<file path="config.mk">
export PLATFORM = asap7
export DESIGN_NAME = collision_scan
export DESIGN_NICKNAME = d
export VERILOG_FILES = /design/src/rtl/collision_scan.sv
export SDC_FILE = /design/constraint.sdc
export NUM_CORES = 1
export LEC_CHECK = 0
export ABC_AREA = 1
export ABC_CLOCK_PERIOD_IN_PS = 630
export BUFFER_PORTS_ARGS = -buffer_cell BUFx2_ASAP7_75t_R
export CAP_MARGIN = 25
export CORE_UTILIZATION = 45
export CORNER = TC
export CTS_CLUSTER_DIAMETER = 30
export DETAILED_ROUTE_END_ITERATION = 10
export GPL_ROUTABILITY_DRIVEN = 0
export GPL_TIMING_DRIVEN = 0
export HOLD_SLACK_MARGIN = 15.0
export PLACE_DENSITY = 0.77
export SETUP_SLACK_MARGIN = 2.0
export SLEW_MARGIN = 20
export SYNTH_ARGS = -nofsm -noshare
export SYNTH_HDL_FRONTEND = slang
export SYNTH_SLANG_ARGS = --single-unit
</file>
<file path="constraint.sdc">
# times in ps, capacitances in fF
create_clock -name Clk -period 630 [get_ports Clk]
set_input_delay 63 -clock Clk [delete_from_list [all_inputs] [get_ports Clk]]
set_output_delay 63 -clock Clk [all_outputs]
set_load 5 [all_outputs]
</file>
<file path="src/rtl/collision_scan.sv">
// Tile-map collision scanner: once per frame tick, probes eight points around the
// player box in the tile map and commits contact flags plus snap positions together.
module collision_scan #(
    parameter int TILE_SHIFT = 4,
    parameter int MAP_COLS   = 40,
    parameter int SCREEN_W   = 640,
    parameter int SCREEN_H   = 480
) (
    input  logic        Clk,
    input  logic        Reset_n,
    input  logic        frame_clk,
    input  logic [9:0]  BallX,
    input  logic [9:0]  BallY,
    input  logic [9:0]  BallS,
    output logic [10:0] map_addr,
    input  logic        map_data,
    output logic        touch_down,
    output logic        touch_up,
    output logic        touch_left,
    output logic        touch_right,
    output logic [9:0]  touch_down_position_y,
    output logic [9:0]  touch_up_position_y,
    output logic [9:0]  touch_left_position_x,
    output logic [9:0]  touch_right_position_x,
    output logic        logic_in_air,
    output logic        scan_done,
    output logic        scan_overrun
);
    typedef enum logic [1:0] {IDLE, PROBE, CHECK, COMMIT} state_t;

    state_t      state_q, state_d;
    logic        fs1_q, fs1_d, fs2_q, fs2_d, fe_q, fe_d;
    logic [2:0]  k_q, k_d;
    logic [9:0]  x_q, x_d, y_q, y_d, s_q, s_d;
    logic [3:0]  hit_q, hit_d;  // bit order: down, up, left, right
    logic [10:0] map_addr_q, map_addr_d;
    logic [3:0]  touch_q, touch_d;
    logic [9:0]  dpy_q, dpy_d, upy_q, upy_d, lpx_q, lpx_d, rpx_q, rpx_d;
    logic        scan_done_q, scan_done_d, overrun_q, overrun_d;

    logic        start, in_range, floor_hit, probe_hit;
    logic [9:0]  s1, px, py, yd, yu, xl, xr, dpos, upos, lpos, rpos;
    logic [10:0] probe_addr;

    always_comb begin
        s1 = s_q + 10'd1;
        px = x_q + s1;
        py = y_q + s_q;
        case (k_q)
            3'd0: begin px = x_q - s_q; py = y_q + s1;  end
            3'd1: begin px = x_q + s_q; py = y_q + s1;  end
            3'd2: begin px = x_q - s_q; py = y_q - s1;  end
            3'd3: begin px = x_q + s_q; py = y_q - s1;  end
            3'd4: begin px = x_q - s1;  py = y_q - s_q; end
            3'd5: begin px = x_q - s1;  py = y_q + s_q; end
            3'd6: begin px = x_q + s1;  py = y_q - s_q; end
            default: begin px = x_q + s1; py = y_q + s_q; end
        endcase
        in_range   = (px < 10'(SCREEN_W)) && (py < 10'(SCREEN_H));
        // Only the two bottom probes treat the area below the screen as solid floor.
        floor_hit  = (k_q[2:1] == 2'd0) && (py >= 10'(SCREEN_H)) && (px < 10'(SCREEN_W));
        probe_hit  = in_range ? map_data : floor_hit;
        probe_addr = 11'(py >> TILE_SHIFT) * 11'(MAP_COLS) + 11'(px >> TILE_SHIFT);

        yd = y_q + s1;
        yu = y_q - s1;
        xl = x_q - s1;
        xr = x_q + s1;
        dpos = (yd >= 10'(SCREEN_H)) ? 10'(SCREEN_H - 1) - s_q
                                     : ((yd >> TILE_SHIFT) << TILE_SHIFT) - 10'd1 - s_q;
        upos = ((yu >> TILE_SHIFT) << TILE_SHIFT) + 10'(1 << TILE_SHIFT) + s_q;
        lpos = ((xl >> TILE_SHIFT) << TILE_SHIFT) + 10'(1 << TILE_SHIFT) + s_q;
        rpos = ((xr >> TILE_SHIFT) << TILE_SHIFT) - 10'd1 - s_q;
    end

    always_comb begin
        fs1_d       = frame_clk;
        fs2_d       = fs1_q;
        fe_d        = fs2_q;
        start       = fs2_q & ~fe_q;
        state_d     = state_q;
        k_d         = k_q;
        x_d         = x_q;
        y_d         = y_q;
        s_d         = s_q;
        hit_d       = hit_q;
        map_addr_d  = map_addr_q;
        touch_d     = touch_q;
        dpy_d       = dpy_q;
        upy_d       = upy_q;
        lpx_d       = lpx_q;
        rpx_d       = rpx_q;
        scan_done_d = 1'b0;
        overrun_d   = overrun_q | (start && (state_q != IDLE));
        case (state_q)
            IDLE: if (start) begin
                x_d     = BallX;
                y_d     = BallY;
                s_d     = BallS;
                hit_d   = '0;
                k_d     = '0;
                state_d = PROBE;
            end
            PROBE: begin
                map_addr_d = in_range ? probe_addr : 11'd0;
                state_d    = CHECK;
            end
            CHECK: begin
                hit_d[k_q[2:1]] = hit_q[k_q[2:1]] | probe_hit;
                k_d             = k_q + 3'd1;
                state_d         = (k_q == 3'd7) ? COMMIT : PROBE;
            end
            default: begin
                touch_d     = hit_q;
                dpy_d       = hit_q[0] ? dpos : 10'd0;
                upy_d       = hit_q[1] ? upos : 10'd0;
                lpx_d       = hit_q[2] ? lpos : 10'd0;
                rpx_d       = hit_q[3] ? rpos : 10'd0;
                scan_done_d = 1'b1;
                state_d     = IDLE;
            end
        endcase
    end

    always_ff @(posedge Clk or negedge Reset_n) begin
        if (!Reset_n) begin
            state_q     <= IDLE;
            fs1_q       <= 1'b0;
            fs2_q       <= 1'b0;
            fe_q        <= 1'b0;
            k_q         <= '0;
            x_q         <= '0;
            y_q         <= '0;
            s_q         <= '0;
            hit_q       <= '0;
            map_addr_q  <= '0;
            touch_q     <= '0;
            dpy_q       <= '0;
            upy_q       <= '0;
            lpx_q       <= '0;
            rpx_q       <= '0;
            scan_done_q <= 1'b0;
            overrun_q   <= 1'b0;
        end else begin
            state_q     <= state_d;
            fs1_q       <= fs1_d;
            fs2_q       <= fs2_d;
            fe_q        <= fe_d;
            k_q         <= k_d;
            x_q         <= x_d;
            y_q         <= y_d;
            s_q         <= s_d;
            hit_q       <= hit_d;
            map_addr_q  <= map_addr_d;
            touch_q     <= touch_d;
            dpy_q       <= dpy_d;
            upy_q       <= upy_d;
            lpx_q       <= lpx_d;
            rpx_q       <= rpx_d;
            scan_done_q <= scan_done_d;
            overrun_q   <= overrun_d;
        end
    end

    assign map_addr               = map_addr_q;
    assign touch_down             = touch_q[0];
    assign touch_up               = touch_q[1];
    assign touch_left             = touch_q[2];
    assign touch_right            = touch_q[3];
    assign touch_down_position_y  = dpy_q;
    assign touch_up_position_y    = upy_q;
    assign touch_left_position_x  = lpx_q;
    assign touch_right_position_x = rpx_q;
    assign logic_in_air           = ~touch_q[0];
    assign scan_done              = scan_done_q;
    assign scan_overrun           = overrun_q;
endmodule

</file>
<file path="asap7_excerpts/config.mk">
# Excerpt of asap7/config.mk
# A value set with ?= is a default, which the design's own settings replace.
export DONT_USE_CELLS          = *x1p*_ASAP7* *xp*_ASAP7*
export DONT_USE_CELLS          += SDF* ICG*
export IO_PLACER_H             ?= M4
export IO_PLACER_V             ?= M5
export MIN_ROUTING_LAYER       ?= M2
export MIN_CLK_ROUTING_LAYER   ?= M4
export MAX_ROUTING_LAYER       ?= M7
</file>
<file path="asap7_excerpts/tech.lef">
# Excerpt of asap7/lef/asap7_tech_1x_201209.lef
LAYER M1
  TYPE ROUTING ;
  DIRECTION VERTICAL ;
  PITCH 0.036 ;
  WIDTH 0.018 ;
END M1
LAYER M2
  TYPE ROUTING ;
  DIRECTION HORIZONTAL ;
  WIDTH 0.018 ;
  PITCH 0.045 0.036 ;
END M2
LAYER M3
  TYPE ROUTING ;
  DIRECTION VERTICAL ;
  PITCH 0.036 ;
  WIDTH 0.018 ;
END M3
LAYER M4
  TYPE ROUTING ;
  DIRECTION HORIZONTAL ;
  PITCH 0.048 ;
  WIDTH 0.024 ;
END M4
LAYER M5
  TYPE ROUTING ;
  DIRECTION VERTICAL ;
  PITCH 0.048 ;
  WIDTH 0.024 ;
END M5
LAYER M6
  TYPE ROUTING ;
  DIRECTION HORIZONTAL ;
  PITCH 0.064 ;
  WIDTH 0.032 ;
END M6
LAYER M7
  TYPE ROUTING ;
  DIRECTION VERTICAL ;
  PITCH 0.064 ;
  WIDTH 0.032 ;
  TYPE ROUTING ;
  DIRECTION VERTICAL ;
END M7
# Excerpt of asap7/lef/asap7sc7p5t_28_R_1x_220121a.lef
SITE asap7sc7p5t
  CLASS CORE ;
  SIZE 0.054 BY 0.270 ;
END asap7sc7p5t
</file>
<file path="asap7_excerpts/setRC.tcl">
# Excerpt of asap7/setRC.tcl
# Resistance in kohm and capacitance in fF, per um of wire. Final timing uses extracted values instead.
set_layer_rc -layer M2 -resistance 4.62311E-02 -capacitance 1.84542E-01
set_layer_rc -layer M3 -resistance 3.63251E-02 -capacitance 1.53955E-01
set_layer_rc -layer M4 -resistance 2.03083E-02 -capacitance 1.89434E-01
set_layer_rc -layer M5 -resistance 1.93005E-02 -capacitance 1.71593E-01
set_layer_rc -layer M6 -resistance 1.18619E-02 -capacitance 1.76146E-01
set_layer_rc -layer M7 -resistance 1.25311E-02 -capacitance 1.47030E-01
set_wire_rc -signal -resistance 3.23151E-02 -capacitance 1.73323E-01
set_wire_rc -clock -resistance 5.13971E-02 -capacitance 1.44549E-01
</file>
<file path="asap7_excerpts/cells.lib">
/* An excerpt, not the whole library; the values are those that the flow read. Cells: for some kinds
   of gate, the type with the most instances after synthesis of the first run. It also covers part
   of the worst setup path after layout of the first run. Some of that path's arcs have their delay
   table, with only the index points near the path's slews and loads. Where several tables fit an
   arc's edges, the slowest sets its delay; tables that set no delay on this path are left out.
   Further tables are examples, with their first few index points only. Units and nominal
   conditions, the same in each file, are given once. Everything else is left out. */
/* asap7/lib/NLDM/asap7sc7p5t_AO_RVT_TT_nldm_211120.lib.gz */
library (asap7sc7p5t_AO_RVT_TT_nldm_211120) {
  delay_model : table_lookup;
  capacitive_load_unit (1,ff);
  leakage_power_unit : "1pW";
  time_unit : "1ps";
  voltage_unit : "1V";
  input_threshold_pct_fall : 50;
  input_threshold_pct_rise : 50;
  nom_temperature : 25;
  nom_voltage : 0.7;
  output_threshold_pct_fall : 50;
  output_threshold_pct_rise : 50;
  slew_lower_threshold_pct_fall : 10;
  slew_lower_threshold_pct_rise : 10;
  slew_upper_threshold_pct_fall : 90;
  slew_upper_threshold_pct_rise : 90;
  operating_conditions (PVT_0P7V_25C) {
    process : 1;
    temperature : 25;
    voltage : 0.7;
  }
  lu_table_template (delay_template_7x7_x1) {
    variable_1 : input_net_transition;
    variable_2 : total_output_net_capacitance;
  }
  power_lut_template (power_template_7x7_x1) {
    variable_1 : input_transition_time;
    variable_2 : total_output_net_capacitance;
  }
  cell (AOI21x1_ASAP7_75t_R) {
    area : 0.11664;
    leakage_power () {
      value : 126.959;
    }
    pin (Y) {
      direction : output;
      function : "(!A1 * !B) + (!A2 * !B)";
      timing () {
        related_pin : "A1";
        timing_sense : negative_unate;
        timing_type : combinational;
        cell_fall (delay_template_7x7_x1) {
          index_1 ("20, 40, 80");
          index_2 ("1.44, 2.88, 5.76");
          values ( \
            "14.8763, 19.2206, 27.3657", \
            "19.3821, 25.0564, 34.2292", \
            "25.2465, 32.6864, 45.0458" \
          );
        }
      }
      internal_power () {
        related_pin : "B";
        when : "(!A1 * !A2)";
        rise_power (power_template_7x7_x1) {
          index_1 ("5, 10");
          index_2 ("0.36, 0.72");
          values ( \
            "0.253657, 0.257604", \
            "0.247912, 0.252821" \
          );
        }
      }
    }
    pin (A1) {
      direction : input;
      capacitance : 1.11252;
    }
    pin (A2) {
      direction : input;
      capacitance : 0.963289;
    }
    pin (B) {
      direction : input;
      capacitance : 1.13437;
    }
  }
}
/* asap7/lib/NLDM/asap7sc7p5t_INVBUF_RVT_TT_nldm_220122.lib.gz */
library (asap7sc7p5t_INVBUF_RVT_TT_nldm_211120) {
  cell (INVx1_ASAP7_75t_R) {
    area : 0.04374;
    leakage_power () {
      value : 51.1588;
    }
    pin (Y) {
      direction : output;
      function : "!A";
    }
    pin (A) {
      direction : input;
      capacitance : 0.619928;
    }
  }
}
/* asap7/lib/NLDM/asap7sc7p5t_SEQ_RVT_TT_nldm_220123.lib */
library (asap7sc7p5t_SEQ_RVT_TT_nldm_220123) {
  power_lut_template (passive_power_template_7x1) {
    variable_1 : input_transition_time;
  }
  cell (DFFASRHQNx1_ASAP7_75t_R) {
    area : 0.37908;
    leakage_power () {
      value : 288.555;
    }
    pin (QN) {
      direction : output;
      function : "IQN";
    }
    pin (CLK) {
      direction : input;
      capacitance : 0.462899;
      internal_power () {
        when : "(!D * !RESETN * !SETN * !QN)";
        rise_power (passive_power_template_7x1) {
          index_1 ("5, 10, 20");
          values ( \
            "0.267014, 0.264108, 0.259228" \
          );
        }
      }
    }
    pin (D) {
      direction : input;
      capacitance : 0.561679;
    }
    pin (RESETN) {
      direction : input;
      capacitance : 0.73979;
    }
    pin (SETN) {
      direction : input;
      capacitance : 1.07945;
    }
    ff (IQN,IQNN) {
      clear : "!SETN";
      clocked_on : "CLK";
      next_state : "!D";
      preset : "!RESETN";
    }
  }
}
/* asap7/lib/NLDM/asap7sc7p5t_SIMPLE_RVT_TT_nldm_211120.lib.gz */
library (asap7sc7p5t_SIMPLE_RVT_TT_nldm_211120) {
  lu_table_template (delay_template_7x7_x1) {
    variable_1 : input_net_transition;
    variable_2 : total_output_net_capacitance;
  }
  cell (FAx1_ASAP7_75t_R) {
    area : 0.20412;
    pin (CON) {
      direction : output;
      function : "(!A * !B) + (!A * !CI) + (!B * !CI)";
      timing () {
        related_pin : "A";
        timing_sense : negative_unate;
        timing_type : combinational;
        when : "(B * !CI)";
        cell_rise (delay_template_7x7_x1) {
          index_1 ("10, 20, 40");
          index_2 ("1.44, 2.88, 5.76");
          values ( \
            "26.8016, 38.1244, 60.7281", \
            "29.6903, 41.0582, 63.6835", \
            "35.0914, 46.5197, 69.115" \
          );
        }
      }
    }
    pin (SN) {
      direction : output;
      function : "(A * B * !CI) + (A * !B * CI) + (!A * B * CI) + (!A * !B * !CI)";
    }
    pin (A) {
      direction : input;
      capacitance : 1.82696;
    }
    pin (B) {
      direction : input;
      capacitance : 1.99671;
    }
    pin (CI) {
      direction : input;
      capacitance : 1.49446;
    }
  }
  cell (NAND2x1_ASAP7_75t_R) {
    area : 0.08748;
    leakage_power () {
      value : 91.2355;
    }
    pin (Y) {
      direction : output;
      function : "(!A) + (!B)";
    }
    pin (A) {
      direction : input;
      capacitance : 0.990183;
    }
    pin (B) {
      direction : input;
      capacitance : 0.990331;
    }
  }
  cell (NAND2x2_ASAP7_75t_R) {
    area : 0.1458;
    pin (Y) {
      direction : output;
      function : "(!A) + (!B)";
      timing () {
        related_pin : "A";
        timing_sense : negative_unate;
        timing_type : combinational;
        cell_fall (delay_template_7x7_x1) {
          index_1 ("10, 20, 40");
          index_2 ("1.44, 2.88");
          values ( \
            "8.75903, 10.8969", \
            "10.524, 13.0343", \
            "13.0704, 16.1821" \
          );
        }
      }
    }
    pin (A) {
      direction : input;
      capacitance : 1.92205;
    }
    pin (B) {
      direction : input;
      capacitance : 2.03952;
    }
  }
  cell (NOR2x2_ASAP7_75t_R) {
    area : 0.1458;
    pin (Y) {
      direction : output;
      function : "(!A * !B)";
      timing () {
        related_pin : "A";
        timing_sense : negative_unate;
        timing_type : combinational;
        cell_fall (delay_template_7x7_x1) {
          index_1 ("20, 40, 80");
          index_2 ("2.88, 5.76, 11.52");
          values ( \
            "16.426, 21.2654, 30.7164", \
            "21.9103, 27.9938, 37.7915", \
            "29.2631, 37.7358, 50.7992" \
          );
        }
      }
    }
    pin (A) {
      direction : input;
      capacitance : 1.93079;
    }
    pin (B) {
      direction : input;
      capacitance : 2.05083;
    }
  }
}
</file>
-- Use of the excerpt's cells after synthesis of the first run
- cells by type (cell ; number ; area (um2)):
    INVx1 ; 199 ; 8.704
    NAND2x1 ; 103 ; 9.010
    DFFASRHQNx1 ; 99 ; 37.529
    AOI21x1 ; 86 ; 10.031
    FAx1 ; 18 ; 3.674
    NOR2x2 ; 10 ; 1.458
    NAND2x2 ; 9 ; 1.312
    other types (27) ; 571 ; 62.956
    all cells ; 1095 ; 134.675

-- Worst setup path after layout of the first run, arc by arc
Extracted parasitics: loads include the wires, and delays are computed at the effective capacitance, not at the whole load.
- path type: reg-to-reg
- launch clock arrival: 69.6 ps
- arc by arc (cell ; arc ; transitions ; wire delay to the input (ps) ; input transition (ps) ; fanout ; load capacitance (fF) ; arc delay (ps)):
    DFFASRHQNx1 ; CLK->QN ; rise->rise ; 0.0 ; 33.2 ; 3 ; 4.16 ; 79.8
    NOR2x2 ; A->Y ; rise->fall ; 0.3 ; 51.8 ; 7 ; 9.21 ; 36.7
    BUFx3 ; A->Y ; fall->fall ; 1.1 ; 46.1 ; 1 ; 1.19 ; 29.1
    AOI21x1 ; A2->Y ; fall->rise ; 0.2 ; 8.9 ; 1 ; 1.92 ; 16.0
    NOR2x2 ; A->Y ; rise->fall ; 0.1 ; 25.6 ; 4 ; 4.46 ; 20.7
    INVx2 ; A->Y ; fall->rise ; 0.5 ; 23.8 ; 2 ; 2.44 ; 14.4
    NAND2x1 ; B->Y ; rise->fall ; 0.4 ; 17.0 ; 1 ; 1.15 ; 11.1
    AOI21x1 ; A2->Y ; fall->rise ; 0.1 ; 13.0 ; 2 ; 3.25 ; 22.1
    FAx1 ; B->CON ; rise->fall ; 0.6 ; 35.5 ; 2 ; 1.68 ; 31.0
    INVx1 ; A->Y ; fall->rise ; 0.1 ; 41.8 ; 2 ; 1.90 ; 23.4
    MAJx2 ; A->Y ; rise->rise ; 0.1 ; 27.6 ; 1 ; 1.30 ; 28.6
    OAI21x1 ; A2->Y ; rise->fall ; 0.2 ; 12.8 ; 2 ; 1.84 ; 13.0
    NAND2x1 ; A->Y ; fall->rise ; 0.1 ; 28.9 ; 2 ; 2.13 ; 24.6
    AOI21x1 ; A1->Y ; rise->fall ; 0.1 ; 29.3 ; 2 ; 2.00 ; 18.8
    AOI21x1 ; B->Y ; fall->rise ; 0.3 ; 25.9 ; 1 ; 2.38 ; 23.3
    NAND2x2 ; A->Y ; rise->fall ; 0.4 ; 39.7 ; 2 ; 2.28 ; 14.7
    BUFx3 ; A->Y ; fall->fall ; 0.2 ; 15.1 ; 3 ; 4.08 ; 23.9
    NAND2x1 ; B->Y ; fall->rise ; 0.4 ; 14.4 ; 3 ; 3.25 ; 22.0
    INVx2 ; A->Y ; rise->fall ; 0.1 ; 38.4 ; 3 ; 3.75 ; 18.9
    FAx1 ; A->CON ; fall->rise ; 0.1 ; 22.1 ; 3 ; 3.09 ; 43.1
    AND2x2 ; B->Y ; rise->rise ; 0.3 ; 72.6 ; 2 ; 3.09 ; 38.8
    NOR2x2 ; B->Y ; rise->fall ; 0.2 ; 20.4 ; 2 ; 3.78 ; 16.5
    XOR2x1 ; B->Y ; fall->fall ; 0.3 ; 24.3 ; 1 ; 1.28 ; 29.5
    OAI22x1 ; A1->Y ; fall->rise ; 0.2 ; 17.3 ; 1 ; 0.62 ; 12.8
- data arrival time: 689.0 ps
- required time: 681.0 ps
- setup slack: -8.0 ps

==> results.cfg, run 1 <==
[worst_hold_path]
hp-start = BallY[3]
hold_end = y_q[3]
hp-class = in -> reg
min_path_cells = 3

[place]
dp_hpwl_microns = 2590
dpl-instance-area_sq_um = 150
pre_cts_slack_ps = -81.6
port_buffers = 91
place_inst = 1412

[yosys]
ys_seq_area_frac = 0.279
yosys_warnings = 1
synthDistinctLibCells = 34
synthCells = 1095
netlist_area_sq_um = 135
avgSynthCellArea_sq_um = 0.123
ys_ff_latch = 99

[setup_path]
slowest_stage = DFFASRHQNx1
crit-reg2reg-launch = s_q[0]
r2r_slack_ps = -8
crit_start = s_q[0]
crit_path_start_kind = flop
arrival_ps = 689
path_max_fanout = 7
path_cells = NOR2x2 -> BUFx3 -> AOI21x1 -> NOR2x2 -> INVx2 -> NAND2x1 -> AOI21x1 -> FAx1 -> INVx1 -> MAJx2 -> OAI21x1 -> NAND2x1 -> AOI21x1 -> AOI21x1 -> NAND2x2 -> BUFx3 -> NAND2x1 -> INVx2 -> FAx1 -> AND2x2 -> NOR2x2 -> XOR2x1 -> OAI22x1
cp_slowest_stage_delay_ps = 80
r2r_cells = 23
path_common_cell = AOI21x1
r2r_end = map_addr[8]
worstPathRequired_ps = 681
crit_type = reg -> reg
end_kind = flop

[finish]
drive_above_1_share = 0.319
antennaDiodeCount = 0
final_common_cell = INVx1
final_cells = 1519
final_cell_mix = INVx1 (183), BUFx2 (123), NAND2x1 (99), DFFASRHQNx1 (99), TIEHIx1 (99)
fin_nets = 1440
final_util = 0.554
syn2layout_area_growth_pct = 20.4
final_area_sq_um = 162

[drt]
drtPass1Iterations = 5
drt_iter0_markers = 251
ant_nets = 0
vias_per_cell = 6.97
wire_per_inst_microns = 2.14
drc_errors = 0
wirelength_microns = 3250
num_vias = 10600

[floorplanning]
die_area_sq_um = 372
core_sq_um = 293
die_h_microns = 19.3
fp-row-count = 63
die_width_microns = 19.3
start_util = 0.460
io_pins = 92

[clock_network]
clk_latency_ps = 71
numCtsBuffers = 9
htree_levels = 3
clk_pin_slew_ps = 34
root_buffer = BUFx4
clockBufferDepth = 2
cts_tree = done
clock_sinks = 99

[sta]
finClkSkew_ps = 7.07
rsz0062_at_grt = yes
fmax_ghz = 1.57
max_slew_margin = 0.620
hold_viol = 0
tightest_slew_ps = 122
layout_setup_ws_ps = -8.04
finalSetupViolCount = 4
report.final.slew_viol_count = 0
min_period_over_period = 1.01
fin_crit_ps = 638

[global_routing]
grt_max_degree = 49
grt.total_usage = 0.106
grt_overflow = 0
grt_pass1_wl_microns = 4970
grt_pass1_vias = 9527

[outcome]
failed_checks = setup timing
status = complete, but fails checks

[run]
drv_cap = 0
[repair_timing]
action	CTS	global route
gates cloned	0	0
gates resized for setup	32	19
setup buffers	52	33
setup endpoints to repair	14	12
endpoints found under the hold margin	22	0
hold buffers	6	0
pin swaps	49	53
[logic make-up after synthesis]
group	count (synthesis)	share of synthesized area
simple gates	339	0.244
compound gates	301	0.253
buf+inv	244	0.0890
flops	99	0.279
xor+xnor	77	0.0919
fa+ha+maj	34	0.0429
other cells	1	0.000325
[per-layer routing]
metal  GRT usage  wire length, microns  up-vias
M1             -                     -     3960
M2         0.255                  1170     5825
M3         0.219                  1630      730
M4        0.0281                   379       73
M5        0.0150                    60        2
M6             0                     3        0
M7             0                     0        -
[through the flow]
step | hold slack, ps | TNS (ps)
floorplan | 41.8 | -53.9
global placement | 46.8 | -315
detailed placement | 46.9 | -374
CTS | 19.1 | -18.6
global route | 16.2 | -150
finish | 19.3 | -26.9
[synthesized netlist by cell type]
master	count	area (sq um)
AND2x2	41	3.59
AND3x1	47	4.11
AO21x1	66	5.77
AO221x1	4	0.583
AO22x1	34	4.46
AO32x1	8	0.933
AOI21x1	86	10.0
AOI221x1	1	0.204
AOI22x1	1	0.146
BUFx2	31	2.26
BUFx3	4	0.350
BUFx6f	1	0.146
DFFASRHQNx1	99	37.5
FAx1	18	3.67
INVx1	199	8.70
INVx2	9	0.525
MAJx2	16	2.10
NAND2x1	103	9.01
NAND2x2	9	1.31
NAND3x1	20	3.21
NAND3x2	1	0.292
NOR2x1	85	7.44
NOR2x2	10	1.46
NOR3x1	6	0.962
OA21x2	9	0.919
OAI21x1	81	9.45
OAI22x1	11	1.60
OR2x2	7	0.612
OR3x1	10	0.875
TIEHIx1	1	0.0437
XNOR2x1	1	0.175
XNOR2x2	8	1.28
XOR2x1	1	0.175
XOR2x2	67	10.7
[flip-flops by register name, summed over array words and instances, names as in the netlist, 3 cells and up]
name	count
x_q	10
touch_up_position_y	10
touch_left_position_x	10
touch_down_position_y	10
map_addr	11
touch_q	4
hit_q	4
y_q	10
k_q	3
touch_right_position_x	10
s_q	10
[how the worst max path moves through the flow]
stage	end	slack, ps	cells after the start
2_1_floorplan	map_addr[10]	-24	22
3_3_place_gp	map_addr[10]	-75	23
3_5_place_dp	map_addr[10]	-82	23
4_1_cts	map_addr[10]	-8	23
5_1_grt	map_addr[8]	-31	24
6_report	map_addr[8]	-8	23
[worst max-delay path: cells and delay by family, from the launching register on]
| kind | cells | cell delay, ps |
|---|---|---|
| adders and majority gates | 3 | 103 |
| DFF | 1 | 80 |
| buffers and inverters | 5 | 110 |
| AOI/OAI and AO/OA | 6 | 106 |
| xor gates and xnor gates | 1 | 29 |
| and+or+nand+nor | 8 | 185 |
[final cells by class]
class | instances | area (sq um)
Tie cell | 99 | 4.33
Clock inverter | 6 | 0.904
Inverter | 208 | 9.56
Clock buffer | 10 | 1.09
Timing Repair Buffer | 184 | 15.7
Sequential cell | 99 | 37.5
Multi-Input combinational cell | 751 | 86.3
Fill cell | 1496 | 131
Tap cell | 126 | 3.67
Buffer | 36 | 3.11
Power of run 1 is left out: the tool's default activity adds up to more than one toggle a clock period on the data nets, which glitch-free logic cannot reach.
==> run 2: changes to the inputs <==
--- a/config.mk
+++ b/config.mk
@@ -6,8 +6,8 @@
 export NUM_CORES = 1
 export LEC_CHECK = 0
 export ABC_AREA = 1
-export ABC_CLOCK_PERIOD_IN_PS = 630
-export BUFFER_PORTS_ARGS = -buffer_cell BUFx2_ASAP7_75t_R
+export ABC_CLOCK_PERIOD_IN_PS = 580
+export BUFFER_PORTS_ARGS = -buffer_cell BUFx4_ASAP7_75t_R
 export CAP_MARGIN = 25
 export CORE_UTILIZATION = 45
 export CORNER = TC
==> constraint.sdc (replaced) <==
# times in ps, capacitances in fF
create_clock -name Clk -period 580 [get_ports Clk]
set_input_delay 58 -clock Clk [delete_from_list [all_inputs] [get_ports Clk]]
set_output_delay 58 -clock Clk [all_outputs]
set_load 5 [all_outputs]
==> results.cfg, run 2 (synthesized netlist as in run 1, its figures left out) <==
[finish]
final_common_cell = INVx1
antennaDiodeCount = 0
regArea_sq_um = 37.5
drive_above_1_share = 0.327
largest_reg_flops = 11
fin_nets = 1463
syn2layout_area_growth_pct = 24.2
final_cell_mix = INVx1 (183), NAND2x1 (100), BUFx3 (100), BUFx4 (100)
multiInputGateArea_sq_um = 86.4
nFillCells = 1453

[setup_path]
crit_path_start_kind = flop
end_kind = flop
crit_type = reg -> reg
worstPathRequired_ps = 631
arrival_ps = 684
path_max_fanout = 7

[drt]
drt_iter0_markers = 150
ant_nets = 0
drc_errors = 0
wire_per_inst_microns = 2.13
num_vias = 10600
wirelength_microns = 3290
drtPass1Iterations = 4
vias_per_cell = 6.89

[place]
dp_hpwl_microns = 2570
port_buffers = 91

[sta]
report.final.slew_viol_count = 0
min_period_over_period = 1.09
finalSetupViolCount = 19
finClkSkew_ps = 6.52
max_slew_margin = 0.658
rsz0062_at_grt = yes
tightest_slew_ps = 110
holdWs_ps = 22.0
hold_viol = 0
tns_ps = -531
fmax_ghz = 1.58
fin_crit_ps = 632
layout_setup_ws_ps = -52.4

[outcome]
failed_checks = setup timing
status = complete, but fails checks

[global_routing]
grt_pass1_vias = 9494
grt.total_usage = 0.107
grt_max_degree = 100
grt_pass1_wl_microns = 4980
grt_overflow = 0

[floorplanning]
io_pins = 92
die_width_microns = 19.3
die_h_microns = 19.3
core_sq_um = 293
start_util = 0.460
fp-row-count = 63
die_area_sq_um = 372

[clock_network]
numCtsBuffers = 9
clk_pin_slew_ps = 34
cts_tree = done
clock_sinks = 99
root_buffer = BUFx4
clockBufferDepth = 2
htree_levels = 3
clk_latency_ps = 70

[worst_hold_path]
hp-class = in -> reg

[run]
drv_cap = 0
## run 2: changes by cell type in the layout (fill, tap and decap cells not counted), sizes merged
cell  before  now
BUF      230  252
NOR3       6    7
## run 2: path summary, 6_finish.rpt
| check | endpoint | slack, ps | depth (start not counted) | startpoint |
|---|---|---|---|---|
| max | map_addr[8] | -52 | 23 | s_q[0] |
| min | y_q[3] | 22 | 3 | BallY[3] |
| max reg2reg | map_addr[8] | -52 | 23 | s_q[0] |
| min reg2reg | fe_d | 46 | 1 | fs1_q |
| max in group asynchronous | state_q[1] | 474 | 5 | Reset_n |
| min in group asynchronous | touch_right_position_x[2] | 34 | 4 | Reset_n |
## run 2: layout make-up
cell class / instances / area share
tap: 126 / 0.0220
inverter: 208 / 0.0574
buffer: 36 / 0.0192
tie: 99 / 0.0259
multi-input combinational: 752 / 0.517
timing repair buffer: 206 / 0.122
clock buffer: 10 / 0.00654
sequential: 99 / 0.224
clock inverter: 6 / 0.00540
## run 2: timing repair
| item | in CTS | in global routing |
|---|---|---|
| hold buffers | 4 | 3 |
| setup buffers | 72 | 34 |
| endpoints found under the hold margin | 3 | 24 |
| endpoints found under the setup margin | 24 | 20 |
| gates resized for setup | 34 | 23 |
| cloned | 0 | 1 |
| pin swaps | 62 | 45 |
## run 2: worst max-delay path, cell delays in order (launching register included)
cell	delay [ps]
DFFASRHQNx1	70
BUFx3	26
NOR2x2	24
XOR2x2	49
BUFx6f	21
NOR2x1	10
AOI21x1	17
AOI21x1	20
FAx1	33
INVx1	22
MAJx2	32
OAI21x1	17
NAND2x1	16
AOI21x1	21
AOI21x1	21
NAND2x2	20
XOR2x2	31
NAND2x1	14
INVx1	15
FAx1	39
AND2x2	34
NOR2x2	16
XOR2x1	29
OAI22x1	13
## run 2: layer usage
layer  up-vias  track usage  wire length, microns
M1        4008            -                     -
M3         741        0.224                  1660
M2        5825        0.250                  1140
M4          57       0.0316                   439
M6           0            0                     0
M7           -            0                     0
M5           0       0.0112                    47
## run 2: through the flow
| stage | cells | instance area [sq um] | util | worst slack (ps) |
|---|---|---|---|---|
| floorplan | 1193 | 139 | - | -70.6 |
| global placement | 1410 | 152 | 0.519 | -129 |
| detailed placement | 1410 | 152 | 0.519 | -131 |
| CTS | 1502 | 162 | 0.554 | -44.7 |
| global route | 1542 | 167 | 0.571 | -76.3 |
| finish | 1542 | 167 | 0.571 | -52.4 |
Power of run 2 is left out for the same reason.
==> run 3: changes to the inputs <==
--- a/config.mk
+++ b/config.mk
@@ -5,7 +5,6 @@
 export SDC_FILE = /design/constraint.sdc
 export NUM_CORES = 1
 export LEC_CHECK = 0
-export ABC_AREA = 1
 export ABC_CLOCK_PERIOD_IN_PS = 580
 export BUFFER_PORTS_ARGS = -buffer_cell BUFx4_ASAP7_75t_R
 export CAP_MARGIN = 25
==> results.cfg, run 3 <==
[outcome]
status = complete, but fails checks
failed_checks = setup timing

[sta]
tns_ps = -2262
max_slew_margin = 0.678
report.final.slew_viol_count = 0
tightest_slew_ps = 103
finClkSkew_ps = 8.01
fin_crit_ps = 744
rsz0062_at_grt = yes
fmax_ghz = 1.34
finalSetupViolCount = 24
hold_viol = 0
layout_setup_ws_ps = -164
min_period_over_period = 1.28

[worst_hold_path]
hp-class = in -> async

[floorplanning]
io_pins = 92
die_h_microns = 19.2
core_sq_um = 291
die_area_sq_um = 368
start_util = 0.456
die_width_microns = 19.2
fp-row-count = 63

[place]
dp_hpwl_microns = 2440
port_buffers = 91

[yosys]
synth_most_common_cell = INVx1
ys_ff_latch = 99
ys_seq_area_frac = 0.282
synthFlopType = DFFASRHQNx1
synth_top_cell_by_area = DFFASRHQNx1
avgSynthCellArea_sq_um = 0.130
async_flop_share = 1.00
netlist_area_sq_um = 133
synthDistinctLibCells = 51
synthCells = 1023
yosys_warnings = 1
synthTopCellsByCount = INVx1 (112), DFFASRHQNx1 (99), AO21x1 (96)
synth_top_area_frac = 0.282
netlist_top_cells_area = DFFASRHQNx1 (28%), XNOR2x2 (9.4%), AO21x1 (6.3%)

[finish]
fin_nets = 1361
final_common_cell = INVx1
antennaDiodeCount = 0
largest_reg_flops = 11
drive_above_1_share = 0.425
syn2layout_area_growth_pct = 20.7
final_cell_mix = INVx1 (110), BUFx4 (100), DFFASRHQNx1 (99), TIEHIx1 (99), AO21x1 (96)

[global_routing]
grt_overflow = 0
grt.total_usage = 0.102
grt_pass1_wl_microns = 4760
grt_pass1_vias = 9182
grt_max_degree = 44

[setup_path]
crit_type = reg -> reg
crit_path_start_kind = flop
crit-reg2reg-launch = s_q[1]
r2r_end = map_addr[8]
end_kind = flop
arrival_ps = 795
r2r_cells = 22
path_max_fanout = 5
worstPathRequired_ps = 631
r2r_slack_ps = -164

[drt]
ant_nets = 0
wl_m3_microns = 1540
drt_iter0_markers = 247
wire_per_inst_microns = 2.14
num_vias = 10400
routed-wl-m4_microns = 345
wirelength_microns = 3080
highest_layer = M5
drtPass1Iterations = 4
vias_per_cell = 7.23
drc_errors = 0
m2_length_microns = 1130

[clock_network]
htree_levels = 3
root_buffer = BUFx4
clk_pin_slew_ps = 30
numCtsBuffers = 9
cts_tree = done
clockBufferDepth = 2
clock_sinks = 99
clk_latency_ps = 72

[run]
drv_cap = 0
## run 3: changes by cell type in the layout (fill, tap and decap cells not counted), sizes merged, moves of 47 or more
cell and delta:
OAI21 -47, XNOR2 +77, NAND2 -62, AOI21 -78, XOR2 -50, INV -92
## run 3: repair_timing
action	in CTS	in global routing
hold buffers	34	0
resized for setup	12	7
setup buffers	39	14
endpoints found under the hold margin	47	0
endpoints found under the setup margin	27	27
pin swaps	41	52
cloned	1	0
## run 3: layer usage
| layer | GRT usage | up-vias |
|---|---|---|
| M1 | - | 3930 |
| M2 | 0.242 | 5737 |
| M3 | 0.214 | 666 |
| M4 | 0.0199 | 66 |
| M5 | 0.0170 | 0 |
| M6 | 0 | 0 |
| M7 | 0 | - |
## run 3: layout make-up
| type | count | area, sq um |
|---|---|---|
| Buffer | 68 | 5.51 |
| Tie cell | 99 | 4.33 |
| Fill cell | 1524 | 131 |
| Multi-Input combinational cell | 738 | 85.2 |
| Clock buffer | 10 | 0.991 |
| Timing Repair Buffer | 178 | 17.5 |
| Clock inverter | 5 | 0.481 |
| Tap cell | 126 | 3.67 |
| Inverter | 116 | 5.19 |
| Sequential cell | 99 | 37.5 |
## run 3: cells by family (layout without fill, tap and decap cells)
group,Yosys count,in the layout,share of synthesized area
buf+inv,185,377,0.0789
fa+ha+maj,37,37,0.0464
xor+xnor,104,104,0.126
simple gates,321,321,0.224
other cells,1,99,0.000329
flops,99,99,0.282
compound gates,276,276,0.241
## run 3: how the worst max path moves through the flow
| stage | slack, ps | to | startpoint | depth (start not counted) |
|---|---|---|---|---|
| 2_1_floorplan | -161 | map_addr[8] | s_q[1] | 23 |
| 3_3_place_gp | -203 | map_addr[8] | s_q[1] | 23 |
| 3_5_place_dp | -209 | map_addr[8] | s_q[1] | 23 |
| 4_1_cts | -175 | map_addr[8] | s_q[1] | 23 |
| 5_1_grt | -188 | map_addr[8] | s_q[1] | 22 |
| 6_report | -164 | map_addr[8] | s_q[1] | 22 |
## run 3: through the flow
step / area [sq um] / setup slack, ps / cells / util / hold slack (ps)
after CTS: 159 / -175 / 1429 / 0.547 / 18.5
final: 160 / -164 / 1439 / 0.551 / 19.3
after global routing: 160 / -188 / 1439 / 0.551 / 16.1
after floorplan: 137 / -161 / 1121 / - / 36.8
after detailed placement: 151 / -209 / 1340 / 0.520 / 48.0
after global placement: 150 / -203 / 1338 / 0.517 / 48.1
## run 3: worst max-delay path, cell delays in order, from the launching register on
cell and delay, ps:
DFFASRHQNx1 79, BUFx6f 29, OR3x1 36, AND2x2 25, OA33x2 40, AO21x1 27
FAx1 29, INVx1 30, OA211x2 39, OR3x1 37, NOR2x1 15, XNOR2x2 26
NOR2x1 11, AOI211x1 22, AND3x2 37, XNOR2x1 25, AND3x1 33, FAx1 25
XNOR2x2 36, XNOR2x1 22, XNOR2x2 42, XOR2x2 34, AO32x1 23
Power of run 3 is left out for the same reason.
